### config.mk
export PLATFORM = asap7
export DESIGN_NAME = demux_deserializer_flat
export DESIGN_NICKNAME = d
export VERILOG_FILES = /design/src/rtl/demux_deserializer_if.sv /design/src/rtl/demux_deserializer.sv /design/src/flat_wrapper.sv
export SDC_FILE = /design/constraint.sdc
export NUM_CORES = 1
export LEC_CHECK = 0
export ABC_AREA = 1
export BUFFER_PORTS_ARGS = -buffer_cell BUFx4_ASAP7_75t_R
export CAP_MARGIN = 5
export CORE_UTILIZATION = 56
export CORNER = TC
export CTS_BUF_LIST = BUFx8_ASAP7_75t_R BUFx16f_ASAP7_75t_R
export DETAILED_ROUTE_END_ITERATION = 10
export PLACE_DENSITY = 0.88
export SYNTH_ARGS = -nofsm -noshare
export SYNTH_HDL_FRONTEND = slang
export SYNTH_SLANG_ARGS = --single-unit
### constraint.sdc
# times in ps, capacitances in fF
create_clock -name clk -period 420 [get_ports clk]
set_input_delay 21 -clock clk [delete_from_list [all_inputs] [get_ports clk]]
set_output_delay 21 -clock clk [all_outputs]
set_load 5 [all_outputs]
### src/rtl/demux_deserializer_if.sv
// demux_deserializer_if
//   Bundles the sampled demux bus and the assembled-word output of the
//   demux deserializer.
//   in_valid  : y/s carry a valid bit this cycle
//   s         : channel select that was driven to the demux
//   y         : demux outputs, y[s] is the data bit
//   out_ready : downstream accepts the presented word
//   out_valid : out_ch/out_data valid
//   out_ch    : source channel of out_data
//   out_data  : assembled WIDTH-bit word
//   overflow  : sticky per-channel word-drop flags
//   err       : sticky demux protocol error
//   Modports: master drives the bit stream and ready, slave is the deserializer.
interface demux_deserializer_if #(parameter int WIDTH = 8);
  logic             in_valid;
  logic [1:0]       s;
  logic [3:0]       y;
  logic             out_ready;
  logic             out_valid;
  logic [1:0]       out_ch;
  logic [WIDTH-1:0] out_data;
  logic [3:0]       overflow;
  logic             err;

  modport master (
    output in_valid, s, y, out_ready,
    input  out_valid, out_ch, out_data, overflow, err
  );

  modport slave (
    input  in_valid, s, y, out_ready,
    output out_valid, out_ch, out_data, overflow, err
  );
endinterface

### src/rtl/demux_deserializer.sv
// demux_deserializer
//   Samples a 1x4 demux (y[3:0] with select s) and reassembles each channel's
//   serial stream, LSB first, into WIDTH-bit words. Each channel has a single
//   holding register; full words leave through one valid/ready output chosen
//   by a round-robin arbiter.
//   clk : rising-edge clock
//   rst : synchronous active-high reset
//   bus : demux_deserializer_if.slave (bit input, word output, flags)
module demux_deserializer #(
  parameter int WIDTH = 8
) (
  input logic                  clk,
  input logic                  rst,
  demux_deserializer_if.slave  bus
);

  localparam int CW = $clog2(WIDTH);

  logic [WIDTH-1:0] shift_q [4];
  logic [CW-1:0]    cnt_q   [4];
  logic [WIDTH-1:0] hold_q  [4];
  logic [3:0]       pend_q;
  logic [1:0]       rr_q;
  logic [3:0]       ov_q;
  logic             err_q;
  logic             out_valid_q;
  logic [1:0]       out_ch_q;
  logic [WIDTH-1:0] out_data_q;

  logic [CW-1:0]    cur_cnt;
  logic             cur_bit;
  logic             last_bit;
  logic [WIDTH-1:0] word;
  logic [1:0]       pick;
  logic [1:0]       idx;
  logic             any_pend;
  logic             load;
  logic [3:0]       pop_vec;
  logic [3:0]       set_vec;
  logic             accept;
  logic             drop;
  logic             err_hit;

  assign cur_cnt  = cnt_q[bus.s];
  assign cur_bit  = bus.y[bus.s];
  assign last_bit = bus.in_valid && (cur_cnt == CW'(WIDTH - 1));

  // Completed word: earlier bits from the shift register, top bit straight
  // from the bus so the word lands in hold on the same edge.
  always_comb begin
    word            = shift_q[bus.s];
    word[WIDTH-1]   = cur_bit;
  end

  // Round-robin: scan offsets from far to near so the nearest set bit
  // starting at rr wins.
  always_comb begin
    pick = '0;
    idx  = '0;
    for (int i = 3; i >= 0; i--) begin
      idx = rr_q + 2'(i);
      if (pend_q[idx]) pick = idx;
    end
  end

  assign any_pend = |pend_q;
  assign load     = !out_valid_q || bus.out_ready;
  assign pop_vec  = (load && any_pend) ? (4'b0001 << pick) : 4'b0000;

  // A pop of the same channel on this edge frees the holding register.
  assign accept  = last_bit && (!pend_q[bus.s] || pop_vec[bus.s]);
  assign drop    = last_bit && !accept;
  assign set_vec = accept ? (4'b0001 << bus.s) : 4'b0000;
  assign err_hit = bus.in_valid && |(bus.y & ~(4'b0001 << bus.s));

  always_ff @(posedge clk) begin
    if (rst) begin
      for (int c = 0; c < 4; c++) begin
        shift_q[c] <= '0;
        cnt_q[c]   <= '0;
        hold_q[c]  <= '0;
      end
      pend_q      <= '0;
      rr_q        <= '0;
      ov_q        <= '0;
      err_q       <= 1'b0;
      out_valid_q <= 1'b0;
      out_ch_q    <= '0;
      out_data_q  <= '0;
    end else begin
      if (bus.in_valid) begin
        shift_q[bus.s][cur_cnt] <= cur_bit;
        cnt_q[bus.s]            <= last_bit ? '0 : cur_cnt + 1'b1;
      end
      if (accept) hold_q[bus.s] <= word;
      if (drop)   ov_q[bus.s]   <= 1'b1;
      if (err_hit) err_q        <= 1'b1;
      pend_q <= (pend_q & ~pop_vec) | set_vec;

      if (load) begin
        if (any_pend) begin
          out_valid_q <= 1'b1;
          out_ch_q    <= pick;
          out_data_q  <= hold_q[pick];
          rr_q        <= pick + 2'd1;
        end else begin
          out_valid_q <= 1'b0;
        end
      end
    end
  end

  assign bus.out_valid = out_valid_q;
  assign bus.out_ch    = out_ch_q;
  assign bus.out_data  = out_data_q;
  assign bus.overflow  = ov_q;
  assign bus.err       = err_q;

endmodule
### src/flat_wrapper.sv
// flat-port wrapper written by rule: the top's interface ports become plain ports
module demux_deserializer_flat 
#(
  parameter int WIDTH = 8
)
  (clk, rst, bus_in_valid, bus_s, bus_y, bus_out_ready, bus_out_valid, bus_out_ch, bus_out_data, bus_overflow, bus_err);
  demux_deserializer_if #(.WIDTH(WIDTH)) bus_i ();
  input logic clk;
  input logic rst;
  input wire logic [$bits(bus_i.in_valid)-1:0] bus_in_valid;
  input wire logic [$bits(bus_i.s)-1:0] bus_s;
  input wire logic [$bits(bus_i.y)-1:0] bus_y;
  input wire logic [$bits(bus_i.out_ready)-1:0] bus_out_ready;
  output wire logic [$bits(bus_i.out_valid)-1:0] bus_out_valid;
  output wire logic [$bits(bus_i.out_ch)-1:0] bus_out_ch;
  output wire logic [$bits(bus_i.out_data)-1:0] bus_out_data;
  output wire logic [$bits(bus_i.overflow)-1:0] bus_overflow;
  output wire logic [$bits(bus_i.err)-1:0] bus_err;
  assign bus_i.in_valid = bus_in_valid;
  assign bus_i.s = bus_s;
  assign bus_i.y = bus_y;
  assign bus_i.out_ready = bus_out_ready;
  assign bus_out_valid = bus_i.out_valid;
  assign bus_out_ch = bus_i.out_ch;
  assign bus_out_data = bus_i.out_data;
  assign bus_overflow = bus_i.overflow;
  assign bus_err = bus_i.err;
  demux_deserializer #(.WIDTH(WIDTH)) u_core (.clk(clk), .rst(rst), .bus(bus_i));
endmodule
==> results of run 1 <==
worst max-delay path by stage:
stage,startpoint,endpoint,depth (start not counted)
after floorplan,u_core.rr_q[0],u_core.hold_q[0][0],16
after global placement,u_core.rr_q[0],u_core.hold_q[0][2],15
after detailed placement,u_core.rr_q[0],u_core.hold_q[3][5],15
after CTS,u_core.rr_q[0],u_core.hold_q[2][2],17
after global routing,u_core.rr_q[0],u_core.hold_q[2][3],16
final,u_core.rr_q[0],u_core.hold_q[2][3],16
synth_stat cells:
master    number  area [um^2]
XNOR2x2        1        0.160
INVx1        112         4.90
NAND3x1       64         10.3
AND3x1        21         1.84
AOI211x1       8         1.40
OAI22x1        2        0.292
AOI22x1        2        0.292
INVx3          1       0.0729
INVx2          3        0.175
BUFx6f         2        0.292
BUFx2         32         2.33
AO221x2        1        0.160
NOR2x1        47         4.11
AO22x1        14         1.84
DFFHQNx1      94         27.4
OA211x2        2        0.233
NOR2x2         1        0.146
AND2x2        11        0.962
OA21x2        25         2.55
AO21x1        70         6.12
NOR3x2         1        0.292
BUFx3          3        0.262
OAI21x1       15         1.75
AO21x2         1        0.102
NAND2x2        8         1.17
BUFx5          1        0.117
AOI21x1       19         2.22
AO221x1        9         1.31
NAND2x1       52         4.55
NAND3x2        4         1.17
XOR2x2         3        0.481
AO32x1        14         1.63
OR4x1          1        0.102
BUFx12f        4         1.05
cells by family (layout without fill, tap and decap cells):
| kind of cell | after synthesis | after routing | synth area share (%) |
|---|---|---|---|
| AO/OA/AOI/OAI | 182 | 182 | 24.3 |
| XOR/XNOR | 4 | 4 | 0.785 |
| buffers and inverters | 158 | 218 | 11.3 |
| flip-flops | 94 | 94 | 33.5 |
| AND/OR/NAND/NOR | 210 | 210 | 30.1 |
power by group:
part / switching, W / internal, W
clock: 0.0000964 / 0.0000939
combinational: 0.0000369 / 0.0000175
sequential: 0.00000307 / 0.000272
repair_timing:
action                     CTS  global route
setup endpoints to repair   35            32
hold buffers                 0             1
gates resized for setup      0            47
cloned                       0             3
setup buffers                5            30
pin swaps                    4            26
hold endpoints to repair     0             1
state kept, by name, indices dropped and copies added (netlist names):
name,count
u_core.bus.err,1
u_core.pend_q,4
u_core.bus.out_data,8
u_core.bus.overflow,4
u_core.bus.out_ch,2
u_core.shift_q,28
u_core.bus.out_valid,1
u_core.hold_q,32
u_core.rr_q,2
u_core.cnt_q,12
routing by layer:
metal	share of wire (%)	vias up
M7	0	-
M6	0	0
M5	1.9	0
M4	10	39
M3	55	384
M2	33	3251
M1	-	2228
final cells by class:
type	instances	area share, %
clock inverters	5	0.399
inverters	116	5.45
well taps	88	2.70
repair buffers	87	10.0
flip-flops and latches	94	28.8
clock buffers	10	1.99
multi-input cells	396	50.6
per-stage QoR:
step | util, % | instances
2_1_floorplan | - | 648
3_3_place_gp | 59.5 | 742
3_5_place_dp | 59.5 | 742
4_1_cts | 61.6 | 762
5_1_grt | 66.4 | 796
6_report | 66.4 | 796
==> reports/qor.csv, run 1 <==
stage;metric;value;unit
flow_run;cap_viol_max_count;0;
worst_setup_path;startpoint_type;flop;
yosys;syn_inst;648;
worst_setup_path;crit_buf_inv;4;
sta;fin_setup_tns;-432;ps
yosys;ys_seq_elements;94;
yosys;synth_area_per_cell;0.126;um^2
worst_setup_path;reg2reg_slack;-17;ps
detailed_routing;final_antenna_net_count;0;
detailed_routing;m4_length;192;um
placement;place_area;85.2;um^2
worst_setup_path;critPathTopFamily;simple AND/OR/NAND/NOR gates;
run_status;status;complete, but fails checks;
die;die-area;198;um^2
yosys;mappedNetlistArea;81.8;um^2
detailed_routing;drc_errors;0;
worst_hold_path;holdCritPathClass;primary input to flop;
run_status;violations;setup timing;
placement;hpwl;1080;um
global_routing;grt_use_total;9.98;%
global_routing;grt_remaining_overflow;0;
detailed_routing;wirelength;1830;um
die;pin_count;26;
global_routing;m4_usage;2.17;%
power_and_ir_drop;total_leakage_power;95.0;nW
worst_setup_path;crit_type;flop to flop;
clock_network;path_clk_slew;19;ps
final_layout;area_growth;16.2;%
final_layout;regArea;27.4;um^2
global_routing;gr-usage-m2;21.8;%
die;core;143;um^2
clock_network;cts_buffers;9;
detailed_routing;drt-m2-wl;607;um
die;die_y;14.1;um
worst_setup_path;reg2reg_to;u_core.hold_q[2][3];
sta;rsz0062_at_grt;true;
sta;fmax;2290;MHz
worst_setup_path;r2r-start;u_core.rr_q[0];
global_routing;use_m3;21.6;%
final_layout;drive_gt1_share;27.3;%
clock_network;htree_levels;3;
detailed_routing;m3_length;998;um
yosys;syn_nets;658;
global_routing;grt_pass1_wl;2510;um
detailed_routing;num_vias;5902;
sta;report.final.slew_viol_count;0;
sta;post-route-worst-setup-slack;-17.1;ps
sta;setup_viol;42;
placement;pre_cts_ws;-23.9;ps
power_and_ir_drop;power_density;5470;nW/um^2
final_layout;finish.instance_area;95.0;um^2
final_layout;multi_input_area;48.1;um^2
yosys;yosysWarnings;1;
final_layout;final_cell_mix;INVx1 (110), DFFHQNx1 (94), AO21x1 (70), NAND2x1 (52), NAND3x1 (45);
clock_network;clock_path_buffers;2;
worst_hold_path;whs_endpoint;u_core.pend_q[0];
die;fp.dieW;14.1;um
detailed_routing;vias_per_cell;7.41;
detailed_routing;first_pass_iters;4;
sta;finalClockSkew;4.09;ps
global_routing;top_usage_layer;M2;
die;rows;44;
worst_setup_path;critical_path.slowest_cell;DFFHQNx1;
sta;max_slew.worst_pin.slew;115;ps
worst_setup_path;crit_chain;BUFx6f -> BUFx6f -> XOR2x2 -> OAI21x1 -> NAND2x1 -> OAI21x1 -> NAND2x1 -> OAI21x1 -> BUFx6f -> AOI21x1 -> NOR2x1 -> AOI21x1 -> NOR3x2 -> BUFx12f -> NAND3x1 -> NAND2x1;
global_routing;grt_max_degree;35;
clock_network;cts.sinks;94;
clock_network;cts_root_buf;BUFx8;
yosys;ys_seq_area_share;33.5;%
detailed_routing;drtIter0Drc;108;
final_layout;diodes;0;
final_layout;layout_commonest_cell;INVx1;
final_layout;nFillCells;599;
worst_setup_path;path_max_fanout;8;
yosys;synth.distinct_cells;34;
worst_hold_path;hp-start;rst;
worst_setup_path;critPathRequiredTime;472;ps
clock_network;cts_tree;built;
power_and_ir_drop;total_power;0.000519;W
sta;fin_crit;437;ps
clock_network;clkLatencyLatePin;57;ps
sta;relSlewSlack;64.2;%
placement;routabilityCongestion;0.538;
worst_hold_path;worstHoldPathCells;2;
sta;hold_ws;10.8;ps
worst_setup_path;reg2reg_depth;16;
die;floorplan.initialDensity;57.1;%
placement;io_buffers;25;
worst_setup_path;slowest_delay;55;ps
worst_setup_path;end_kind;flop;
detailed_routing;wl_per_cell;2.30;um
final_layout;fin_nets;714;
global_routing;grt_pass1_vias;5183;
worst_setup_path;critPathArrivalTime;489;ps
sta;finalHoldViolCount;0;
sta;layout_worst_path_cycle_share;104;%
power_and_ir_drop;ir_drop;2.10;mV
(Power assumes the default switching activity.)
==> inputs of run 2 (changes only) <==
Settings changed: CORE_UTILIZATION 56 to 60, PLACE_DENSITY 0.88 to 0.8.
Clock period 420 ps to 480 ps, I/O delays scaled along.
==> reports/qor.csv, run 2 (synthesis results as in run 1) <==
stage;metric;value;unit;change
sta;report.final.slew_viol_count;0;;unchanged
clock_network;clkLatencyLatePin;55;ps;-2 ps
sta;post-route-worst-setup-slack;17.7;ps;+34.8 ps
worst_setup_path;critical_path.slowest_cell;DFFHQNx2;;
worst_setup_path;crit_buf_inv;3;;-1
die;pin_count;26;;unchanged
die;rows;42;;-4.5%
detailed_routing;final_antenna_net_count;0;;unchanged
worst_setup_path;end_kind;flop;;
global_routing;grt_use_total;10.2;%;+0.24 points
die;fp.dieW;13.7;um;-2.9%
worst_setup_path;crit_chain;BUFx6f -> NOR2x1 -> NOR2x1 -> NOR2x1 -> INVx2 -> AND2x2 -> OAI21x1 -> AOI21x1 -> AOI21x1 -> NOR2x1 -> AOI21x1 -> NOR3x2 -> BUFx6f -> NAND3x1 -> NAND2x2;;
placement;io_buffers;25;;unchanged
flow_run;cap_viol_max_count;0;;unchanged
sta;layout_worst_path_cycle_share;96.3;%;-7.8 points
clock_network;cts_tree;built;;
die;floorplan.initialDensity;62.1;%;+4.9 points
final_layout;post-route-util;65.4;%;-0.97 points
sta;setup_viol;0;;-100%
global_routing;use_m3;21.3;%;-0.30 points
sta;max_slew.worst_pin.slew;122;ps;+7.35 ps
sta;finalHoldViolCount;0;;unchanged
global_routing;top_usage_layer;M2;;
sta;finalClockSkew;3.79;ps;-0.307 ps
placement;hpwl;1060;um;-2.3%
worst_setup_path;slowest_delay;83;ps;+27 ps
worst_setup_path;cp_common_cell;NOR2x1;;
global_routing;m4_usage;2.22;%;+0.055 points
final_layout;diodes;0;;unchanged
clock_network;cts_buffers;9;;unchanged
clock_network;cts_root_buf;BUFx8;;
placement;routabilityCongestion;0.555;;+3.1%
sta;relSlewSlack;61.9;%;-2.3 points
die;die_y;13.7;um;-2.9%
worst_setup_path;critPathArrivalTime;512;ps;+23 ps
detailed_routing;vias_per_cell;7.20;;-2.9%
detailed_routing;m4_length;130;um;-32%
detailed_routing;m3_length;751;um;-25%
detailed_routing;drt-m2-wl;562;um;-7.4%
power_and_ir_drop;total_leakage_power;78.2;nW;-18%
die;core;132;um^2;-8.0%
power_and_ir_drop;ir_drop;2.14;mV;+1.5%
global_routing;grt_pass1_wl;2410;um;-3.7%
final_layout;fin_nets;666;;-6.7%
final_layout;drive_gt1_share;17.8;%;-9.5 points
sta;rsz0062_at_grt;false;;
worst_setup_path;critPathRequiredTime;529;ps;+58 ps
sta;fin_crit;462;ps;+25.2 ps
detailed_routing;wirelength;1470;um;-20%
global_routing;grt_remaining_overflow;0;;unchanged
worst_setup_path;crit_type;flop to flop;;
detailed_routing;first_pass_iters;6;;+2
final_layout;top_register;u_core.hold_q;;
run_status;status;complete, no violations;;
global_routing;gr-usage-m2;23.6;%;+1.7 points
detailed_routing;wl_per_cell;1.98;um;-14%
power_and_ir_drop;power_density;5080;nW/um^2;-7.1%
worst_hold_path;holdCritPathClass;primary input to flop;;
global_routing;grt_pass1_vias;5090;;-1.8%
detailed_routing;num_vias;5350;;-9.4%
final_layout;top_regs;u_core.hold_q: 32 flops, u_core.shift_q: 28 flops, u_core.cnt_q: 12 flops;;
worst_setup_path;startpoint_type;flop;;
worst_setup_path;critPathTopFamily;simple AND/OR/NAND/NOR gates;;
die;die-area;187;um^2;-5.7%
final_layout;area_growth;5.40;%;
final_layout;largest_reg_flops;32;;unchanged
global_routing;grt_max_degree;33;;-5.7%
clock_network;htree_levels;3;;unchanged
detailed_routing;drc_errors;0;;unchanged
final_layout;layout_commonest_cell;INVx1;;
final_layout;final_cell_mix;INVx1 (111), DFFHQNx1 (93), AO21x1 (70), NAND3x1 (64), NAND2x1 (52);;
worst_setup_path;path_max_fanout;32;;+24
clock_network;clock_path_buffers;2;;unchanged
placement;pre_cts_ws;-1.35;ps;+22.5 ps
detailed_routing;drtIter0Drc;131;;+21%
clock_network;cts.sinks;94;;unchanged
sta;fmax;2160;MHz;-5.4%
clock_network;path_clk_slew;17;ps;-2 ps
==> run 2: changes by cell type in the layout (fill, tap and decap cells not counted), moves of 7 or more <==
cell	previous run	this run
BUFx3	39	11
NAND3x1	45	64
BUFx6f	17	3
NOR2x1	40	47
NAND3x2	23	4
NOR2x2	8	1
==> run 2: layout make-up <==
class | count | area (um^2)
Clock buffer | 10 | 1.75
Clock inverter | 4 | 0.292
Fill cell | 658 | 45.5
Inverter | 116 | 5.16
Multi-Input combinational cell | 396 | 45.1
Sequential cell | 94 | 27.4
Tap cell | 84 | 2.45
Timing Repair Buffer | 39 | 3.95
==> run 2: metal layers <==
| layer | part of all wire [%] | vias up |
|---|---|---|
| M2 | 38 | 2922 |
| M3 | 51 | 259 |
| M5 | 1.8 | 0 |
| M4 | 8.8 | 21 |
| M6 | 0 | 0 |
| M7 | 0 | - |
| M1 | - | 2148 |
==> run 2: what timing repair did <==
item                       CTS  global route
setup endpoints to repair    8            31
pin swaps                    1             0
cloned                       0             0
hold buffers                 0             0
setup buffers                1             0
gates resized for setup      0             1
==> run 2: final timing paths <==
kind              slack (ps)                      to              startpoint  cells past startpoint
setup / recovery          18     u_core.hold_q[2][1]          u_core.rr_q[0]                     15
hold / removal             5    u_core.bus.out_valid           bus_out_ready                      3
setup reg to reg          18     u_core.hold_q[2][1]          u_core.rr_q[0]                     15
hold reg to reg           58  u_core.bus.out_data[1]  u_core.bus.out_data[1]                      1
==> run 2: per-stage QoR <==
step / instance area, um^2 / power [W] / hold WS, ps / std cells / setup TNS [ps]
4_1_cts: 86.2 / 0.000438 / 4.18 / 743 / 0
3_3_place_gp: 84.0 / 0.000292 / 58.2 / 728 / 0
2_1_floorplan: 81.8 / 0.000287 / 40.5 / 648 / 0
5_1_grt: 86.2 / 0.000447 / 2.07 / 743 / 0
6_report: 86.2 / 0.000438 / 5.07 / 743 / 0
3_5_place_dp: 84.0 / 0.000292 / 58.0 / 728 / -1.60
==> run 2: power by group <==
group	total, W	leakage (nW)	switching (W)	internal [W]
registers	0.000241	20.7	0.00000258	0.000238
clock network	0.000153	2.69	0.0000794	0.0000741
logic	0.0000434	54.8	0.0000288	0.0000145
==> run 2: tightest hold or removal path, stage by stage <==
cell and delay (ps):
BUFx4 20, NOR2x1 8, OA21x2 22
